This design was run with a modified .lib file in place of the original IHP SG13G2 PDK's. Gate delays, capacitances and power were changed (see the excerpt below), so these are not the results of the original IHP SG13G2. The PDK's .lef, .gds and wire RC files are unchanged.

[src/rtl/lcd_sprite_scheduler.sv]
// PCD8544 byte sequencer: power-on init, full clear and 8-column sprite blits
// presented one byte at a time to spi_master through an avail handshake.
`timescale 1ns/1ps
module lcd_sprite_scheduler #(
  parameter logic [7:0] VOP         = 8'h90,
  parameter logic [7:0] BIAS        = 8'h13,
  parameter int         CLEAR_BYTES = 504,
  parameter int         COLS        = 84,
  parameter int         BANKS       = 6
) (
  input  logic       clk,
  input  logic       reset,
  output logic [7:0] spi_data,
  output logic       spi_start,
  output logic       spi_cmd,
  input  logic       spi_avail,
  input  logic       spi_busy,
  input  logic       draw_req,
  input  logic [1:0] sprite_id,
  input  logic [6:0] pos_x,
  input  logic [2:0] pos_bank,
  input  logic       clear_req,
  output logic       ready,
  output logic       done,
  output logic       err,
  output logic       init_done
);

  typedef enum logic [2:0] {
    INIT_CMD, CLR_ADDR, CLR_DATA, IDLE, DRAW_ADDR, DRAW_DATA, DONE
  } state_t;

  state_t     state, nxt_state;
  logic [8:0] cnt, nxt_cnt;
  logic [1:0] id_q, nxt_id;
  logic [6:0] x_q, nxt_x;
  logic [2:0] bank_q, nxt_bank;
  logic       nxt_init_done, nxt_err, nxt_start, nxt_cmd;
  logic [7:0] nxt_data;
  logic       step, last, draw_ok;
  logic [6:0] cols_left;
  logic [3:0] draw_n;

  // Column data for the four sprites, bit 0 is the top pixel of the bank.
  function automatic logic [7:0] sprite_col(input logic [1:0] id, input logic [2:0] col);
    logic [7:0] face [8];
    face = '{8'h3C, 8'h42, 8'hA5, 8'h81, 8'hA5, 8'h99, 8'h42, 8'h3C};
    case (id)
      2'd0:    return face[col];
      2'd1:    return (col == 3'd4) ? 8'h99 : (col == 3'd5) ? 8'hA5 : face[col];
      2'd2:    return 8'h00;
      default: return 8'hFF;
    endcase
  endfunction

  assign ready     = (state == IDLE) & init_done & ~spi_busy;
  assign step      = spi_start & spi_avail;
  assign cols_left = 7'(COLS) - x_q;
  // Clip the blit at the right edge rather than wrapping into the next bank.
  assign draw_n    = (cols_left >= 7'd8) ? 4'd8 : cols_left[3:0];
  assign draw_ok   = (pos_x < 7'(COLS)) && (pos_bank < 3'(BANKS));

  // Last-byte detection for the stream belonging to the current state.
  always_comb begin
    last = 1'b0;
    case (state)
      INIT_CMD:            last = (cnt == 9'd4);
      CLR_ADDR, DRAW_ADDR: last = (cnt == 9'd1);
      CLR_DATA:            last = (cnt == 9'(CLEAR_BYTES - 1));
      DRAW_DATA:           last = (cnt == 9'(draw_n) - 9'd1);
      default:             last = 1'b0;
    endcase
  end

  // Next state, byte index and latched request fields.
  always_comb begin
    nxt_state     = state;
    nxt_cnt       = cnt;
    nxt_id        = id_q;
    nxt_x         = x_q;
    nxt_bank      = bank_q;
    nxt_init_done = init_done;
    nxt_err       = 1'b0;
    if (state == IDLE) begin
      if (ready && clear_req) begin
        nxt_state = CLR_ADDR;
        nxt_cnt   = '0;
      end else if (ready && draw_req) begin
        if (draw_ok) begin
          nxt_state = DRAW_ADDR;
          nxt_cnt   = '0;
          nxt_id    = sprite_id;
          nxt_x     = pos_x;
          nxt_bank  = pos_bank;
        end else begin
          nxt_err = 1'b1;
        end
      end
    end else if (state == DONE) begin
      nxt_state = IDLE;
    end else if (step) begin
      if (!last) begin
        nxt_cnt = cnt + 9'd1;
      end else begin
        nxt_cnt = '0;
        if (state == INIT_CMD)       nxt_state = CLR_ADDR;
        else if (state == CLR_ADDR)  nxt_state = CLR_DATA;
        else if (state == DRAW_ADDR) nxt_state = DRAW_DATA;
        else if (state == DRAW_DATA) nxt_state = DONE;
        else if (init_done)          nxt_state = DONE;
        else begin
          // The power-on clear completes silently and opens the block for requests.
          nxt_state     = IDLE;
          nxt_init_done = 1'b1;
        end
      end
    end
  end

  // Byte that will be presented once the next state is registered.
  always_comb begin
    nxt_start = nxt_state inside {INIT_CMD, CLR_ADDR, CLR_DATA, DRAW_ADDR, DRAW_DATA};
    nxt_cmd   = nxt_state inside {CLR_DATA, DRAW_DATA};
    nxt_data  = 8'h00;
    case (nxt_state)
      INIT_CMD: begin
        case (nxt_cnt[2:0])
          3'd0:    nxt_data = 8'h21;
          3'd1:    nxt_data = VOP;
          3'd2:    nxt_data = BIAS;
          3'd3:    nxt_data = 8'h20;
          default: nxt_data = 8'h0C;
        endcase
      end
      CLR_ADDR:  nxt_data = (nxt_cnt == 9'd0) ? 8'h80 : 8'h40;
      DRAW_ADDR: nxt_data = (nxt_cnt == 9'd0) ? {1'b1, nxt_x} : {5'b01000, nxt_bank};
      DRAW_DATA: nxt_data = sprite_col(nxt_id, nxt_cnt[2:0]);
      default:   nxt_data = 8'h00;
    endcase
  end

  // State and registered outputs; reset drops everything and restarts init.
  always_ff @(posedge clk or posedge reset) begin
    if (reset) begin
      state     <= INIT_CMD;
      cnt       <= '0;
      id_q      <= '0;
      x_q       <= '0;
      bank_q    <= '0;
      spi_data  <= '0;
      spi_start <= 1'b0;
      spi_cmd   <= 1'b0;
      done      <= 1'b0;
      err       <= 1'b0;
      init_done <= 1'b0;
    end else begin
      state     <= nxt_state;
      cnt       <= nxt_cnt;
      id_q      <= nxt_id;
      x_q       <= nxt_x;
      bank_q    <= nxt_bank;
      spi_data  <= nxt_data;
      spi_start <= nxt_start;
      spi_cmd   <= nxt_cmd;
      done      <= (nxt_state == DONE);
      err       <= nxt_err;
      init_done <= nxt_init_done;
    end
  end

endmodule
[config.mk]
export PLATFORM = ihp-sg13g2
export DESIGN_NAME = lcd_sprite_scheduler
export DESIGN_NICKNAME = d
export VERILOG_FILES = /design/src/rtl/lcd_sprite_scheduler.sv
export SDC_FILE = /design/constraint.sdc
export NUM_CORES = 1
export LEC_CHECK = 0
export BUFFER_PORTS_ARGS = -buffer_cell sg13g2_buf_2
export CAP_MARGIN = 5
export CORE_ASPECT_RATIO = 0.5
export CORE_MARGIN = 17
export CORE_UTILIZATION = 25
export DETAILED_ROUTE_END_ITERATION = 8
export LIB_FILES = /design/modified/sg13g2_stdcell_typ_1p20V_25C.lib
export MAX_ROUTING_LAYER = Metal4
export SLEW_MARGIN = 30
export SYNTH_ARGS = -nofsm -noshare
export SYNTH_HDL_FRONTEND = slang
export SYNTH_SLANG_ARGS = --single-unit
[constraint.sdc]
create_clock -name clk -period 3 [get_ports clk]
set_input_delay 0.3 -clock clk [delete_from_list [all_inputs] [get_ports clk]]
set_output_delay 0.3 -clock clk [all_outputs]
set_load 0.02 [all_outputs]
[ihp-sg13g2_excerpts/config.mk]
# Excerpt of ihp-sg13g2/config.mk
# The design's config.mk overrides what is set with ?=.
export DONT_USE_CELLS += \
sg13g2_lgcp_1 \
sg13g2_sighold \
sg13g2_slgcp_1 \
sg13g2_dfrbp_2
export CORE_MARGIN ?= 17.5
export PLACE_DENSITY ?= 0.65
export MIN_ROUTING_LAYER    ?= Metal2
export MAX_ROUTING_LAYER    ?= Metal5
[ihp-sg13g2_excerpts/tech.lef]
# Excerpt of ihp-sg13g2/lef/sg13g2_tech.lef
LAYER Metal1
  TYPE ROUTING ;
  DIRECTION HORIZONTAL ;
  PITCH 0.42 ;
  WIDTH 0.16 ;
END Metal1
LAYER Metal2
  TYPE ROUTING ;
  DIRECTION VERTICAL ;
  PITCH 0.48 ;
  WIDTH 0.20 ;
END Metal2
LAYER Metal3
  TYPE ROUTING ;
  DIRECTION HORIZONTAL ;
  PITCH 0.42 ;
  WIDTH 0.20 ;
END Metal3
LAYER Metal4
  TYPE ROUTING ;
  DIRECTION VERTICAL ;
  PITCH 0.48 ;
  WIDTH 0.20 ;
END Metal4
LAYER Metal5
  TYPE ROUTING ;
  DIRECTION HORIZONTAL ;
  PITCH 0.42 ;
  WIDTH 0.20 ;
END Metal5
# Excerpt of ihp-sg13g2/lef/sg13g2_stdcell.lef
SITE CoreSite
  CLASS CORE ;
  SIZE 0.48 BY 3.78 ;
END CoreSite
[ihp-sg13g2_excerpts/setRC.tcl]
# Excerpt of ihp-sg13g2/setRC.tcl
# Resistance in kohm and capacitance in pF, per um of wire. Final timing uses extracted values instead.
set_layer_rc -layer Metal2 -resistance 2.53519E-03 -capacitance 1.69121E-04
set_layer_rc -layer Metal3 -resistance 1.54329E-03 -capacitance 1.82832E-04
set_layer_rc -layer Metal4 -resistance 6.31424E-04 -capacitance 1.66454E-04
set_layer_rc -layer Metal5 -resistance 6.84051E-04 -capacitance 8.57431E-05
set_wire_rc -signal -resistance 2.07259E-03 -capacitance 1.73072E-04
set_wire_rc -clock -resistance 2.48603E-03 -capacitance 1.44812E-04
[ihp-sg13g2_excerpts/modified/cells.lib]
/* modified .lib (not the original values) */
/* An excerpt, not the whole library; the values are the modified ones that the flow read. It holds,
   for a selection of cell families, the type with the most instances after synthesis of the first
   run. Some cells of the worst setup path after synthesis of the first run are included. Some of
   that path's arcs have their delay table, with only the index points near the path's slews and
   loads. Of an arc's conditions, only those that set its delay on the path are kept. Further tables
   are examples, with their first few index points only. Everything else is left out. */
/* /design/modified/sg13g2_stdcell_typ_1p20V_25C.lib (modified) */
library (sg13g2_stdcell_typ_1p20V_25C) {
  delay_model : table_lookup;
  capacitive_load_unit (1,pf);
  leakage_power_unit : "1pW";
  time_unit : "1ns";
  voltage_unit : "1V";
  nom_voltage : 1.2;
  power_lut_template (POWER_7x7ds1) {
    variable_1 : input_transition_time;
    variable_2 : total_output_net_capacitance;
  }
  lu_table_template (TIMING_DELAY_7x7ds1) {
    variable_1 : input_net_transition;
    variable_2 : total_output_net_capacitance;
  }
  power_lut_template (passive_POWER_7x1ds1) {
    variable_1 : input_transition_time;
  }
  cell (sg13g2_a21oi_1) {
    area : 9.072;
    cell_leakage_power : 80.1339;
    pin (Y) {
      direction : "output";
      function : "!((A1*A2)+B1)";
    }
    pin (A1) {
      direction : "input";
      capacitance : 0.00229058;
    }
    pin (A2) {
      direction : "input";
      capacitance : 0.00231761;
    }
    pin (B1) {
      direction : "input";
      capacitance : 0.0021875;
    }
  }
  cell (sg13g2_a221oi_1) {
    area : 14.5152;
    pin (Y) {
      direction : "output";
      function : "!((A1*A2)+(B1*B2)+C1)";
      timing () {
        related_pin : "B2";
        timing_sense : negative_unate;
        timing_type : combinational;
        when : "(A1 * !A2 * B1 * !C1)";
        cell_rise (TIMING_DELAY_7x7ds1) {
          index_1 ("0.0186, 0.0966, 0.174");
          index_2 ("0.001, 0.0234");
          values ( \
            "0.12451, 0.356004", \
            "0.15807, 0.391604", \
            "0.182687, 0.422636" \
          );
        }
      }
    }
    pin (A1) {
      direction : "input";
      capacitance : 0.00225458;
    }
    pin (A2) {
      direction : "input";
      capacitance : 0.00228188;
    }
    pin (B1) {
      direction : "input";
      capacitance : 0.00222264;
    }
    pin (B2) {
      direction : "input";
      capacitance : 0.00229565;
    }
    pin (C1) {
      direction : "input";
      capacitance : 0.00217048;
    }
  }
  cell (sg13g2_and2_1) {
    area : 9.072;
    cell_leakage_power : 83.9421;
    pin (X) {
      direction : "output";
      function : "(A*B)";
    }
    pin (A) {
      direction : "input";
      capacitance : 0.00256799;
    }
    pin (B) {
      direction : "input";
      capacitance : 0.00256148;
    }
  }
  cell (sg13g2_and3_1) {
    area : 12.7008;
    pin (X) {
      direction : "output";
      function : "(A*B*C)";
      timing () {
        related_pin : "A";
        timing_sense : positive_unate;
        timing_type : combinational;
        cell_rise (TIMING_DELAY_7x7ds1) {
          index_1 ("0.3294, 0.6408");
          index_2 ("0.001, 0.0234, 0.039");
          values ( \
            "0.240913, 0.348871, 0.408752", \
            "0.30515, 0.423195, 0.483224" \
          );
        }
      }
    }
    pin (A) {
      direction : "input";
      capacitance : 0.00256108;
    }
    pin (B) {
      direction : "input";
      capacitance : 0.00253955;
    }
    pin (C) {
      direction : "input";
      capacitance : 0.0025477;
    }
  }
  cell (sg13g2_buf_1) {
    area : 7.2576;
    cell_leakage_power : 95.9758;
    pin (X) {
      direction : "output";
      function : "A";
    }
    pin (A) {
      direction : "input";
      capacitance : 0.00185598;
    }
  }
  cell (sg13g2_buf_4) {
    area : 14.5152;
    pin (X) {
      direction : "output";
      function : "A";
      timing () {
        related_pin : "A";
        timing_sense : positive_unate;
        timing_type : combinational;
        cell_fall (TIMING_DELAY_7x7ds1) {
          index_1 ("0.0966, 0.174, 0.3294");
          index_2 ("0.001, 0.0936");
          values ( \
            "0.14178, 0.234378", \
            "0.176825, 0.272386", \
            "0.226694, 0.329133" \
          );
        }
      }
    }
    pin (A) {
      direction : "input";
      capacitance : 0.00303576;
    }
  }
  cell (sg13g2_dfrbpq_1) {
    area : 48.9888;
    cell_leakage_power : 311.415;
    pin (Q) {
      direction : "output";
      function : "IQ";
      timing () {
        related_pin : "CLK";
        timing_sense : non_unate;
        timing_type : rising_edge;
        cell_fall (TIMING_DELAY_7x7ds1) {
          index_1 ("0.0186, 0.0966");
          index_2 ("0.001, 0.0234, 0.039");
          values ( \
            "0.151199, 0.204936, 0.238856", \
            "0.188056, 0.241916, 0.275971" \
          );
        }
      }
    }
    pin (CLK) {
      direction : "input";
      capacitance : 0.00246502;
      internal_power () {
        rise_power (passive_POWER_7x1ds1) {
          index_1 ("0.0186, 0.0966, 0.174");
          values ( \
            "0.00839557, 0.00810198, 0.00812204" \
          );
        }
      }
    }
    pin (D) {
      direction : "input";
      capacitance : 0.00126346;
    }
    pin (RESET_B) {
      direction : "input";
      capacitance : 0.00452713;
    }
    ff (IQ,IQN) {
      clear : "RESET_B'";
      clocked_on : "CLK";
      next_state : "D";
    }
  }
  cell (sg13g2_inv_1) {
    area : 5.4432;
    cell_leakage_power : 52.9227;
    pin (Y) {
      direction : "output";
      function : "!(A)";
      timing () {
        related_pin : "A";
        timing_sense : negative_unate;
        timing_type : combinational;
        cell_rise (TIMING_DELAY_7x7ds1) {
          index_1 ("0.0186, 0.0966, 0.174");
          index_2 ("0.001, 0.0234");
          values ( \
            "0.0289962, 0.119705", \
            "0.0561651, 0.179604", \
            "0.0697376, 0.227052" \
          );
        }
      }
    }
    pin (A) {
      direction : "input";
      capacitance : 0.0029248;
    }
  }
  cell (sg13g2_mux2_1) {
    area : 18.144;
    cell_leakage_power : 243.876;
    pin (X) {
      direction : "output";
      function : "(!S*A0)+(S*A1)";
      timing () {
        related_pin : "S";
        timing_sense : negative_unate;
        timing_type : combinational;
        when : "(A0 * !A1)";
        cell_fall (TIMING_DELAY_7x7ds1) {
          index_1 ("0.174, 0.3294");
          index_2 ("0.001, 0.0234, 0.039");
          values ( \
            "0.251246, 0.336899, 0.384216", \
            "0.290917, 0.376692, 0.423879" \
          );
        }
      }
      internal_power () {
        related_pin : "S";
        rise_power (POWER_7x7ds1) {
          index_1 ("0.0186, 0.0966, 0.174");
          index_2 ("0.001, 0.0234, 0.039");
          values ( \
            "0.0110737, 0.011538, 0.0115715", \
            "0.0109622, 0.011403, 0.0114743", \
            "0.0109242, 0.0112786, 0.0113537" \
          );
        }
      }
    }
    pin (A0) {
      direction : "input";
      capacitance : 0.00266933;
    }
    pin (A1) {
      direction : "input";
      capacitance : 0.00276923;
    }
    pin (S) {
      direction : "input";
      capacitance : 0.0048483;
    }
  }
  cell (sg13g2_nand2_1) {
    area : 7.2576;
    cell_leakage_power : 41.4353;
    pin (Y) {
      direction : "output";
      function : "!(A*B)";
    }
    pin (A) {
      direction : "input";
      capacitance : 0.00253962;
    }
    pin (B) {
      direction : "input";
      capacitance : 0.00262075;
    }
  }
  cell (sg13g2_nand3_1) {
    area : 9.072;
    pin (Y) {
      direction : "output";
      function : "!(A*B*C)";
      timing () {
        related_pin : "C";
        timing_sense : negative_unate;
        timing_type : combinational;
        cell_fall (TIMING_DELAY_7x7ds1) {
          index_1 ("0.0966, 0.174");
          index_2 ("0.001, 0.0234, 0.039");
          values ( \
            "0.121024, 0.326694, 0.463099", \
            "0.145838, 0.365267, 0.503469" \
          );
        }
      }
    }
    pin (A) {
      direction : "input";
      capacitance : 0.0025342;
    }
    pin (B) {
      direction : "input";
      capacitance : 0.00264835;
    }
    pin (C) {
      direction : "input";
      capacitance : 0.00262167;
    }
  }
  cell (sg13g2_nor2_1) {
    area : 7.2576;
    cell_leakage_power : 67.168;
    pin (Y) {
      direction : "output";
      function : "!(A+B)";
    }
    pin (A) {
      direction : "input";
      capacitance : 0.00261498;
    }
    pin (B) {
      direction : "input";
      capacitance : 0.00251039;
    }
  }
  cell (sg13g2_nor4_2) {
    area : 21.7728;
    pin (Y) {
      direction : "output";
      function : "!(A+B+C+D)";
      timing () {
        related_pin : "D";
        timing_sense : negative_unate;
        timing_type : combinational;
        cell_rise (TIMING_DELAY_7x7ds1) {
          index_1 ("0.0966, 0.174, 0.3294");
          index_2 ("0.001, 0.0468");
          values ( \
            "0.112498, 0.47519", \
            "0.135733, 0.510687", \
            "0.168232, 0.585507" \
          );
        }
      }
    }
    pin (A) {
      direction : "input";
      capacitance : 0.00495264;
    }
    pin (B) {
      direction : "input";
      capacitance : 0.00491676;
    }
    pin (C) {
      direction : "input";
      capacitance : 0.00487797;
    }
    pin (D) {
      direction : "input";
      capacitance : 0.00475921;
    }
  }
  cell (sg13g2_o21ai_1) {
    area : 9.072;
    cell_leakage_power : 79.7832;
    pin (Y) {
      direction : "output";
      function : "!((A1+A2)*B1)";
      timing () {
        related_pin : "A1";
        timing_sense : negative_unate;
        timing_type : combinational;
        cell_rise (TIMING_DELAY_7x7ds1) {
          index_1 ("0.0186, 0.0966, 0.174");
          index_2 ("0.001, 0.0234");
          values ( \
            "0.0655047, 0.219154", \
            "0.0934413, 0.250911", \
            "0.111606, 0.27809" \
          );
        }
      }
      internal_power () {
        related_pin : "B1";
        rise_power (POWER_7x7ds1) {
          index_1 ("0.0186, 0.0966, 0.174");
          index_2 ("0.001, 0.0234");
          values ( \
            "0.00205411, 0.00267701", \
            "0.00186809, 0.00239073", \
            "0.00204793, 0.00221528" \
          );
        }
      }
    }
    pin (A1) {
      direction : "input";
      capacitance : 0.00343898;
    }
    pin (A2) {
      direction : "input";
      capacitance : 0.00340741;
    }
    pin (B1) {
      direction : "input";
      capacitance : 0.00327382;
    }
  }
  cell (sg13g2_or2_1) {
    area : 9.072;
    cell_leakage_power : 106.852;
    pin (X) {
      direction : "output";
      function : "(A+B)";
    }
    pin (A) {
      direction : "input";
      capacitance : 0.00182687;
    }
    pin (B) {
      direction : "input";
      capacitance : 0.00169987;
    }
  }
  cell (sg13g2_or3_1) {
    area : 12.7008;
    pin (X) {
      direction : "output";
      function : "(A+B+C)";
      timing () {
        related_pin : "A";
        timing_sense : positive_unate;
        timing_type : combinational;
        cell_rise (TIMING_DELAY_7x7ds1) {
          index_1 ("0.0186, 0.0966, 0.174");
          index_2 ("0.001, 0.0234");
          values ( \
            "0.105227, 0.215481", \
            "0.17187, 0.282768", \
            "0.21718, 0.329857" \
          );
        }
      }
    }
    pin (A) {
      direction : "input";
      capacitance : 0.00191973;
    }
    pin (B) {
      direction : "input";
      capacitance : 0.00187045;
    }
    pin (C) {
      direction : "input";
      capacitance : 0.00177828;
    }
  }
  cell (sg13g2_xnor2_1) {
    area : 14.5152;
    cell_leakage_power : 109.07;
    pin (Y) {
      direction : "output";
      function : "!(A^B)";
      timing () {
        related_pin : "A";
        timing_sense : non_unate;
        timing_type : combinational;
        cell_rise (TIMING_DELAY_7x7ds1) {
          index_1 ("0.0186, 0.0966");
          index_2 ("0.001, 0.0234, 0.039");
          values ( \
            "0.0962811, 0.329955, 0.489134", \
            "0.14503, 0.386892, 0.546716" \
          );
        }
      }
    }
    pin (A) {
      direction : "input";
      capacitance : 0.00573423;
    }
    pin (B) {
      direction : "input";
      capacitance : 0.00519008;
    }
  }
}
(results with the modified .lib)
# The excerpt's cells in the synthesized netlist of the first run
# cell_type count area_um2
set synth_cells_by_type {}
lappend synth_cells_by_type {dfrbpq_1 37 1812.6}
lappend synth_cells_by_type {o21ai_1 29 263.1}
lappend synth_cells_by_type {nand2_1 27 196.0}
lappend synth_cells_by_type {nor2_1 16 116.1}
lappend synth_cells_by_type {a21oi_1 15 136.1}
lappend synth_cells_by_type {and2_1 15 136.1}
lappend synth_cells_by_type {nand3_1 15 136.1}
lappend synth_cells_by_type {mux2_1 14 254.0}
lappend synth_cells_by_type {inv_1 12 65.3}
lappend synth_cells_by_type {a221oi_1 8 116.1}
lappend synth_cells_by_type {and3_1 8 101.6}
lappend synth_cells_by_type {buf_1 7 50.8}
lappend synth_cells_by_type {or2_1 5 45.4}
lappend synth_cells_by_type {xnor2_1 3 43.5}
lappend synth_cells_by_type {nor4_2 2 43.5}
lappend synth_cells_by_type {buf_4 2 29.0}
lappend synth_cells_by_type {or3_1 1 12.7}
lappend synth_cells_by_type {{types not in the excerpt (16)} 83 979.5}
lappend synth_cells_by_type {total 299 4537.5}

# Worst setup path after synthesis of the first run, arc by arc
# Ideal clock, no wire load.
dict set report synth_launch {
  kind {reg-to-reg}
  launch_clock_arrival_ns 0.0000
}
# cell_type arc edges input_slew_ns load_cap_pF cell_delay_ns
set synth_path_arcs {}
lappend synth_path_arcs {dfrbpq_1 {CLK to Q} {rise to fall} 0.0000 0.0071 0.1569}
lappend synth_path_arcs {nand2b_2 {A_N to Y} {fall to fall} 0.0312 0.0106 0.1638}
lappend synth_path_arcs {nor4_1 {D to Y} {fall to rise} 0.0718 0.0049 0.1754}
lappend synth_path_arcs {mux2_1 {S to X} {rise to fall} 0.1928 0.0024 0.2613}
lappend synth_path_arcs {a22oi_1 {A1 to Y} {fall to rise} 0.0456 0.0106 0.1401}
lappend synth_path_arcs {nand4_1 {B to Y} {rise to fall} 0.1514 0.0054 0.2164}
lappend synth_path_arcs {buf_4 {A to X} {fall to fall} 0.1861 0.0306 0.2114}
lappend synth_path_arcs {a221oi_1 {B2 to Y} {fall to rise} 0.0622 0.0057 0.1922}
lappend synth_path_arcs {nand3_1 {C to Y} {rise to fall} 0.1653 0.0046 0.1781}
lappend synth_path_arcs {nor4_2 {D to Y} {fall to rise} 0.1134 0.0267 0.3226}
lappend synth_path_arcs {and3_1 {A to X} {rise to rise} 0.3706 0.0019 0.2540}
lappend synth_path_arcs {or3_1 {A to X} {rise to rise} 0.0530 0.0012 0.1359}
dict set report synth_path_end {
  t_arrival_ns 2.4080
  t_required_ns 2.8825
  path_slack_ns 0.4746
}

(results with the modified .lib)
==> impl_metrics.csv, run 1 <==
group,metric,value,unit
global_route,grt_overflow,0,
clock_network,cts_buffers,9,
worst_setup_path,r2r_slack,210,ps
finish,layout_commonest_cell,"buf_1",
placed_design,postPlaceCellArea,0.00488,mm2
routing,drt_first_pass_iters,4,
global_route,antenna_found_initial,0,
synthesis,syn_nets,317,
worst_setup_path,cp_max_fo,8,
global_route,grt_usage,6.86,%
routing,via_per_inst,6.67,
die,taps,0,
timing,setup_viol,0,
clock_network,clock_latency,250,ps
synthesis,yosysWarnings,1,
routing,drt_first_iter_violations,221,
outcome,outcome,"completed",
power_and_ir_drop,ir_worst_vdd,2.84,mV
worst_setup_path,reg2reg_from,"state[2]",
worst_setup_path,crit_type,"reg2reg",
global_route,use_metal4,0.0161,%
timing,hold_slack,324,ps
die,io-pin-count,32,
timing,fin_skew,7.68,ps
power_and_ir_drop,p_leak,451,nW
synthesis,seq_area_frac_synth,39.9,%
finish,n_fill_cell,1155,
worst_setup_path,worst_ep_required_time,3090,ps
clock_network,root_buffer,"buf_8",
global_route,grt_max_degree,9,
synthesis,synthCells,299,
global_route,grt_use_metal2,11.8,%
worst_setup_path,start_kind,"flop",
power_and_ir_drop,power.density,227,mW/mm2
timing,hold_viol,0,
finish,nNetsFinal,391,
global_route,grt_pass1_vias,2477,
clock_network,cts.path.max_buffers,2,
global_route,gr-usage-metal3,8.19,%
worst_setup_path,end_kind,"flop",
finish,area_delta_synth_final,15.7,%
finish,most-common-layout-cells,"buf_1, buf_2, dfrbpq_1, o21ai_1, nand2_1",
placed_design,dpl.hpwl,8.20,mm
clock_network,cts_tree,"built",
synthesis,synth.distinct_cells,33,
hold_path,holdPathStages,2,
global_route,top_usage_layer,"Metal2",
routing,wl_per_cell,28.0,um
global_route,grt_first_pass_wirelength,16.0,mm
timing,final.min_clock_period,2790,ps
finish,diodes,0,
routing,wl,10.5,mm
timing,drv_fanout,0,
die,num_rows,24,
hold_path,min_from,"pos_x[1]",
routing,postRouteAntennaNets,0,
hold_path,holdCritPathClass,"in2reg",
timing,fin_crit_sh,92.9,%
job,maxCapViolCount,0,
die,die-height,129,um
synthesis,syn-cell-area,0.00454,mm2
timing,fmax,359,MHz
timing,setup_tns,0,ps
finish,drive_above_1_share,16.0,%
placed_design,io_buffer_count,31,
timing,tightest_slew,430,ps
timing,report.final.slew_viol_count,0,
routing,drc,0,
synthesis,syn_area_per_cell,15.2,um2
worst_setup_path,worst_ep_arrival_time,2870,ps
placed_design,gp_congestion,0.578,
timing,max_slew_margin,82.9,%
finish,fin_area,0.00525,mm2
hold_path,hold_end,"x_q[1]",
die,die_w,225,um
routing,num_vias,2494,
worst_setup_path,worstReg2RegEnd,"spi_data[2]",
clock_network,cts.clk_slew.worst_paths,40,ps
die,initial_core_util,26.3,%
synthesis,ys_ff_latch,37,
die,core,0.0172,mm2
clock_network,ctsHtreeMaxLevel,3,
die,dieArea,0.0290,mm2
worst_setup_path,rr_worst_depth,13,
clock_network,clock_sinks,37,
synth_stat cells, drive strengths merged:
library cell / instances / area share [%]
nor2: 16 / 2.6
a22oi: 7 / 1.7
a21o: 6 / 1.7
or3: 1 / 0.28
and4: 6 / 1.9
xor2: 2 / 0.64
or2: 5 / 1.0
nor4: 7 / 2.2
mux2: 16 / 6.5
nand3b: 8 / 2.2
nor3: 12 / 2.4
buf: 16 / 4.4
nand4: 7 / 1.7
dfrbpq: 37 / 40
nand2b: 12 / 2.5
nand2: 27 / 4.3
nand3: 15 / 3.0
a221oi: 8 / 2.6
and3: 8 / 2.2
xnor2: 3 / 0.96
inv: 12 / 1.4
o21ai: 29 / 5.8
and2: 15 / 3.0
a21oi: 16 / 3.3
nor2b: 8 / 1.8
repair_timing:
action                                  CTS  global route
hold buffers                              0             0
endpoints found under the setup margin    0             8
setup buffers                             0            13
resized for setup                         0            12
per-layer routing:
metal   vias up  wire length [um]  share of wire (%)
Metal1     1251                 -                  -
Metal2     1164              5040                 48
Metal3       79              5020                 48
Metal4        0               401                3.8
Metal5        -                 0                  0
where the power goes:
part / total, mW / switching, mW / internal [mW]
logic: 0.210 / 0.117 / 0.0930
registers: 0.570 / 0.0366 / 0.533
clock network: 0.411 / 0.132 / 0.279
per-stage QoR:
step	setup WS [ps]	std cells	util [%]	power (mW)
2_1_floorplan	475	299	-	0.707
5_1_grt	-68.4	374	30.5	1.24
3_5_place_dp	127	349	28.3	0.773
4_1_cts	104	361	29.6	1.18
6_report	213	374	30.5	1.19
3_3_place_gp	102	349	28.3	0.772
how the worst max path moves through the flow:
| stage | depth (start not counted) | endpoint | startpoint |
|---|---|---|---|
| 6_report | 13 | spi_data[2] | state[2] |
| 5_1_grt | 12 | spi_data[2] | state[2] |
| 4_1_cts | 12 | spi_data[2] | state[0] |
| 3_5_place_dp | 12 | spi_data[2] | state[0] |
| 3_3_place_gp | 12 | spi_data[2] | state[0] |
| 2_1_floorplan | 11 | spi_data[5] | x_q[3] |
cell families (layout without fill, tap and decap cells):
kind of cell / count (synthesis) / count (layout) / share of synthesized area [%]
multiplexers: 16 / 16 / 6.48
flip-flops: 37 / 37 / 39.9
XOR/XNOR: 5 / 5 / 1.60
buffers and inverters: 28 / 103 / 5.88
AO/OA/AOI/OAI: 66 / 66 / 15.0
AND/OR/NAND/NOR: 147 / 147 / 31.1
flip-flops by register name, summed over array words and instances, names as in the netlist, 2 cells and up:
signal	cells
state	3
spi_data	8
cnt	9
id_q	2
x_q	7
bank_q	3
critical path, cell delays in order, from the launching register on:
cell and delay (ps):
dfrbpq_1 260, or2_1 230, buf_1 140, o21ai_1 70, mux2_1 170, o21ai_1 180, nand4_1 300, buf_2 220
o21ai_1 80, nand3_1 190, nor4_2 290, buf_2 220, nand3b_1 120, nand4_1 160
area by class of cell:
cell class | instances | area (um2) | share of cell area (%)
Clock buffer | 9 | 212 | 4.04
Clock inverter | 3 | 16.3 | 0.311
Inverter | 12 | 65.3 | 1.24
Multi-Input combinational cell | 234 | 2470 | 47.0
Sequential cell | 37 | 1820 | 34.6
Timing Repair Buffer | 79 | 671 | 12.8
No activity file was read; power rests on OpenSTA's default activity.
==> run 2: changes to the inputs <==
- CELL_PAD_IN_SITES_DETAIL_PLACEMENT: not set -> 1
- CELL_PAD_IN_SITES_GLOBAL_PLACEMENT: not set -> 1
- HOLD_SLACK_MARGIN: not set -> 0.12
- PLACE_DENSITY_LB_ADDON: not set -> 0.1
(results with the modified .lib)
==> run 2 against run 1 <==
  * Combinational power increased by 26%
  * Worst setup slack got worse by 13 ps
  * First-iteration DRC count decreased by 33%
  * Global-route usage increased by 1.5 points
  * Design area increased by 4.1%
  * Critical path type unchanged
==> impl_metrics.csv, run 2 (synthesized netlist as in run 1, its figures left out) <==
group,metric,value,unit
routing,route.metal3.wl,6.08,mm
finish,diodes,0,
timing,tightest_slew,354,ps
timing,max_slew_margin,85.9,%
hold_path,holdCritPathClass,"in2reg",
global_route,grt_overflow,0,
clock_network,root_buffer,"buf_8",
job,maxCapViolCount,0,
die,dieArea,0.0290,mm2
finish,area_delta_synth_final,20.4,%
worst_setup_path,worst_ep_arrival_time,2910,ps
worst_setup_path,crit_type,"reg2reg",
power_and_ir_drop,power.density,228,mW/mm2
clock_network,clock_latency,260,ps
timing,final.min_clock_period,2800,ps
global_route,grt_pass1_vias,2699,
finish,fin_util,31.7,%
clock_network,cts_buffers,9,
placed_design,dp.cells,363,
routing,drt_first_pass_iters,4,
clock_network,ctsHtreeMaxLevel,3,
placed_design,gp_congestion,0.571,
timing,worst_slack,200,ps
finish,drive_above_1_share,19.7,%
routing,drc,0,
timing,hold_slack,306,ps
die,die-height,129,um
finish,fin_cells,391,
placed_design,io_buffer_count,31,
clock_network,cts-hold-fix-buffers,0,
routing,num_vias,2520,
worst_setup_path,end_kind,"flop",
worst_setup_path,start_kind,"flop",
clock_network,cts_tree,"built",
routing,metal4WireLength,170,um
clock_network,clock_sinks,37,
worst_setup_path,worst_ep_required_time,3110,ps
finish,most-common-layout-cells,"buf_1, buf_2, dfrbpq_1, o21ai_1, nand2_1",
global_route,antenna_found_initial,0,
finish,n_fill_cell,1276,
finish,fin_area,0.00546,mm2
timing,setup_viol,0,
timing,fin_crit_sh,93.3,%
placed_design,dpl.hpwl,10.1,mm
routing,via_per_inst,6.45,
timing,report.final.slew_viol_count,0,
die,taps,0,
clock_network,cts.clk_slew.worst_paths,50,ps
finish,layout_commonest_cell,"buf_1",
routing,top_layer,"Metal4",
die,num_rows,24,
finish,top_register,"cnt",
routing,wl_per_cell,32.1,um
global_route,grt_max_degree,9,
clock_network,cts.path.max_buffers,2,
timing,fin_skew,8.26,ps
die,initial_core_util,26.3,%
finish,top_regs,"cnt: 9 flops, spi_data: 8 flops, x_q: 7 flops",
routing,wl,12.5,mm
timing,fmax,357,MHz
placed_design,postPlaceCellArea,0.00498,mm2
worst_setup_path,cp_max_fo,5,
routing,drt_first_iter_violations,148,
power_and_ir_drop,ir_worst_vdd,4.32,mV
die,core,0.0172,mm2
timing,hold_viol,0,
finish,nNetsFinal,408,
outcome,outcome,"completed",
timing,rsz0062_at_grt,"true",
finish,largest_reg_flops,9,
global_route,grt_usage,8.39,%
routing,wl_metal2,6.28,mm
routing,postRouteAntennaNets,0,
die,io-pin-count,32,
timing,drv_fanout,0,
power_and_ir_drop,p_leak,427,nW
die,die_w,225,um
global_route,grt_first_pass_wirelength,19.2,mm
placed_design,preCtsSetupSlack,-125,ps
[run 2: cell types whose count changed in the layout (fill, tap and decap cells not counted), moves of 2 or more]
cell    previous run  this run
buf_1             41        50
and2_1            15        11
buf_2             36        40
buf_8             11        13
nor3_1            12        10
and2_2             0         4
buf_4              0         2
nor3_2             0         2
inv_2              0         2
inv_1             15        13
[run 2: timing repair]
| action | 4_1_cts | 5_1_grt |
|---|---|---|
| pin swaps | 2 | 20 |
| endpoints found under the setup margin | 8 | 8 |
| gates resized for setup | 1 | 27 |
| setup buffers | 2 | 14 |
| endpoints found under the hold margin | 0 | 0 |
[run 2: final timing paths]
| path | from | endpoint | slack [ps] | depth (start not counted) |
|---|---|---|---|---|
| max | x_q[3] | spi_data[1] | 200 | 13 |
| min | clear_req | err | 310 | 3 |
| max reg2reg | x_q[3] | spi_data[1] | 200 | 13 |
| min reg2reg | init_done | init_done | 320 | 1 |
| max in group asynchronous | reset | id_q[1] | 1830 | 4 |
| min in group asynchronous | reset | bank_q[0] | 400 | 2 |
[run 2: through the flow]
step | total power, mW | setup TNS, ps
CTS | 1.23 | 0
global placement | 0.806 | -682
finish | 1.25 | 0
detailed placement | 0.807 | -495
floorplan | 0.707 | 0
global route | 1.32 | -177
[run 2: layer usage]
layer	vias to the layer above	global-route usage (%)
Metal5	-	-
Metal3	32	10.2
Metal2	1199	14.3
Metal1	1289	-
Metal4	0	0
[run 2: critical path, cell delays in order, from the launching register on]
cell      delay [ps]
dfrbpq_1         180
nand2b_2         200
o21ai_1          250
a221oi_1         180
xnor2_1          240
buf_2            210
and4_1           270
o21ai_1          110
or2_1            210
nor4_2           220
buf_8            190
buf_1            110
mux2_1           140
nand3b_1         160
[run 2: final cells by class]
class,instances,area [um2],area share (%)
Inverter,12,68.9,1.26
Timing Repair Buffer,96,849,15.5
Multi-Input combinational cell,234,2500,45.8
Clock buffer,9,212,3.88
Clock inverter,3,16.3,0.299
Sequential cell,37,1820,33.2
[run 2: report_power, final]
part           total [mW]  internal (mW)  switching (mW)
Sequential          0.567          0.533          0.0343
Combinational       0.265          0.127           0.138
Clock               0.415          0.279           0.136
==> run 3: changes to the inputs <==
- CORE_UTILIZATION: 25 -> 45
(results with the modified .lib)
==> run 3 against run 2 <==
  * Wire length decreased by 8.2%
  * Worst hold slack better by 12 ps
  * Register-to-register slack lost 190 ps
  * Power decreased by 0.58%
  * Core utilization grew 24 points
  * Maximum frequency down 6.5%
  * Final cell count down 2.0%
  * Clock skew down 1.2 ps
  * Non-clock buffer count decreased by 8
==> impl_metrics.csv, run 3 (synthesized netlist as in run 1, its figures left out) <==
group,metric,value,unit
outcome,outcome,"completed",
finish,top_regs,"cnt: 9 flops, spi_data: 8 flops, x_q: 7 flops",
timing,final.min_clock_period,2990,ps
global_route,grt_first_pass_wirelength,17.8,mm
timing,setup_viol,0,
finish,fin_util,55.7,%
die,num_rows,18,
die,io-pin-count,32,
die,dieArea,0.0185,mm2
worst_setup_path,start_kind,"flop",
routing,drt_first_iter_violations,219,
global_route,grt_max_degree,9,
worst_setup_path,cp_top_family,"simple AND/OR/NAND/NOR gates",
routing,drt_first_pass_iters,4,
die,core,0.00963,mm2
worst_setup_path,worstReg2RegEnd,"spi_data[1]",
clock_network,ctsHtreeMaxLevel,3,
timing,rsz0062_at_grt,"true",
die,initial_core_util,47.1,%
timing,drv_fanout,0,
die,die_w,176,um
worst_setup_path,endpoint,"spi_data[1]",
worst_setup_path,critical_path_depth,13,
routing,via_per_inst,6.72,
placed_design,dpl.hpwl,8.55,mm
job,maxCapViolCount,0,
global_route,grt_overflow,0,
finish,nNetsFinal,400,
power_and_ir_drop,power.switching,0.302,mW
finish,n_fill_cell,678,
power_and_ir_drop,seq_power_share,45.6,%
timing,fin_skew,7.07,ps
placed_design,gp_congestion,0.614,
finish,multiInputGateArea,0.00246,mm2
finish,diodes,0,
placed_design,preCtsSetupSlack,-254,ps
hold_path,holdCritPathClass,"in2reg",
timing,fmax,334,MHz
finish,area_delta_synth_final,18.2,%
power_and_ir_drop,power.density,231,mW/mm2
global_route,grt_usage,12.0,%
die,die-height,105,um
worst_setup_path,cp_common_cell,"buf_2",
worst_setup_path,startpoint,"x_q[6]",
timing,worst_slack,5.68,ps
clock_network,cts_tree,"built",
finish,top_register,"cnt",
clock_network,cts.path.max_buffers,2,
timing,tightest_slew,439,ps
worst_setup_path,crit_type,"reg2reg",
worst_setup_path,path_buf_inv,3,
routing,num_vias,2573,
finish,most-common-layout-cells,"buf_1, buf_2, dfrbpq_1, o21ai_1, nand2_1",
routing,drc,0,
power_and_ir_drop,power_frac_clock,33.4,%
clock_network,clock_sinks,37,
clock_network,root_buffer,"buf_8",
finish,layout_commonest_cell,"buf_1",
timing,fin_crit_sh,99.8,%
routing,metal4WireLength,457,um
routing,wl_metal2,5.44,mm
worst_setup_path,r2r_slack,6,ps
routing,wl_per_cell,30.1,um
power_and_ir_drop,p_int,0.938,mW
clock_network,clock_latency,250,ps
global_route,antenna_found_initial,0,
worst_setup_path,slowest_delay,290,ps
finish,largest_reg_flops,9,
worst_setup_path,end_kind,"flop",
worst_setup_path,crit_chain,"nor2b_2, and4_1, a221oi_1, xnor2_1, nand4_1, buf_2, buf_2, mux2_2, a22oi_1, buf_8, nand2_1, mux2_1, nand3b_1",
placed_design,io_buffer_count,31,
timing,report.final.slew_viol_count,0,
clock_network,cts.clk_slew.worst_paths,40,ps
worst_setup_path,reg2reg_from,"x_q[6]",
clock_network,cts_buffers,9,
timing,hold_viol,0,
power_and_ir_drop,ir_worst_vdd,7.07,mV
power_and_ir_drop,switching_share,24.4,%
finish,drive_above_1_share,17.0,%
power_and_ir_drop,comb_power_share,21.0,%
finish,seq_area,0.00182,mm2
power_and_ir_drop,p_leak,156,nW
worst_setup_path,worst_ep_arrival_time,3110,ps
timing,max_slew_margin,82.5,%
routing,postRouteAntennaNets,0,
die,taps,0,
worst_setup_path,worst_ep_required_time,3110,ps
global_route,grt_pass1_vias,2654,
worst_setup_path,rr_worst_depth,13,
worst_setup_path,worst_path_max_delay_cell,"xnor2_1",
worst_setup_path,cp_max_fo,8,
routing,route.metal3.wl,5.62,mm
routing,wl,11.5,mm
routing,top_layer,"Metal4",
==> run 3: worst min path at each step <==
stage / from / endpoint / slack [ps] / cells past startpoint
final: pos_bank[0] / bank_q[0] / 320 / 2
after global routing: pos_bank[0] / bank_q[0] / 310 / 2
after CTS: pos_bank[0] / bank_q[0] / 300 / 2
after detailed placement: init_done / init_done / 330 / 1
after global placement: init_done / init_done / 320 / 1
after floorplan: cnt[4] / cnt[4] / 300 / 2
==> run 3: layout make-up <==
type	count	share of cell area, %
flip-flops and latches	37	33.9
multi-input cells	234	45.9
inverters	12	1.25
clock buffers	9	3.96
clock inverters	3	0.304
repair buffers	88	14.7
==> run 3: repair_timing <==
action,in CTS,in global routing
hold buffers,0,0
endpoints found under the hold margin,0,0
resized for setup,3,16
setup buffers,7,14
endpoints found under the setup margin,8,8
pin swaps,6,18
==> run 3: per-layer routing <==
layer   up-vias  track usage (%)
Metal1     1269                -
Metal2     1206             19.9
Metal3       98             14.9
Metal4        0           0.0254
Metal5        -                -
==> run 3: per-stage QoR <==
step / TNS, ps / total power, mW / cell area [um2] / hold slack (ps) / std cells
final: 0 / 1.24 / 5370 / 318 / 383
after detailed placement: -1560 / 0.779 / 4890 / 330 / 351
after global placement: -574 / 0.775 / 4890 / 320 / 351
after global routing: -1020 / 1.29 / 5370 / 307 / 383
after floorplan: 0 / 0.707 / 4540 / 304 / 299
after CTS: 0 / 1.20 / 5190 / 304 / 370
==> run 3: power by group through the flow <==
stage | Sequential [mW] | Clock (mW) | Combinational [mW]
2_1_floorplan | 0.549 | 0 | 0.158
4_1_cts | 0.565 | 0.421 | 0.217
5_1_grt | 0.570 | 0.442 | 0.283
3_3_place_gp | 0.571 | 0 | 0.203
6_report | 0.566 | 0.414 | 0.260
3_5_place_dp | 0.571 | 0 | 0.208
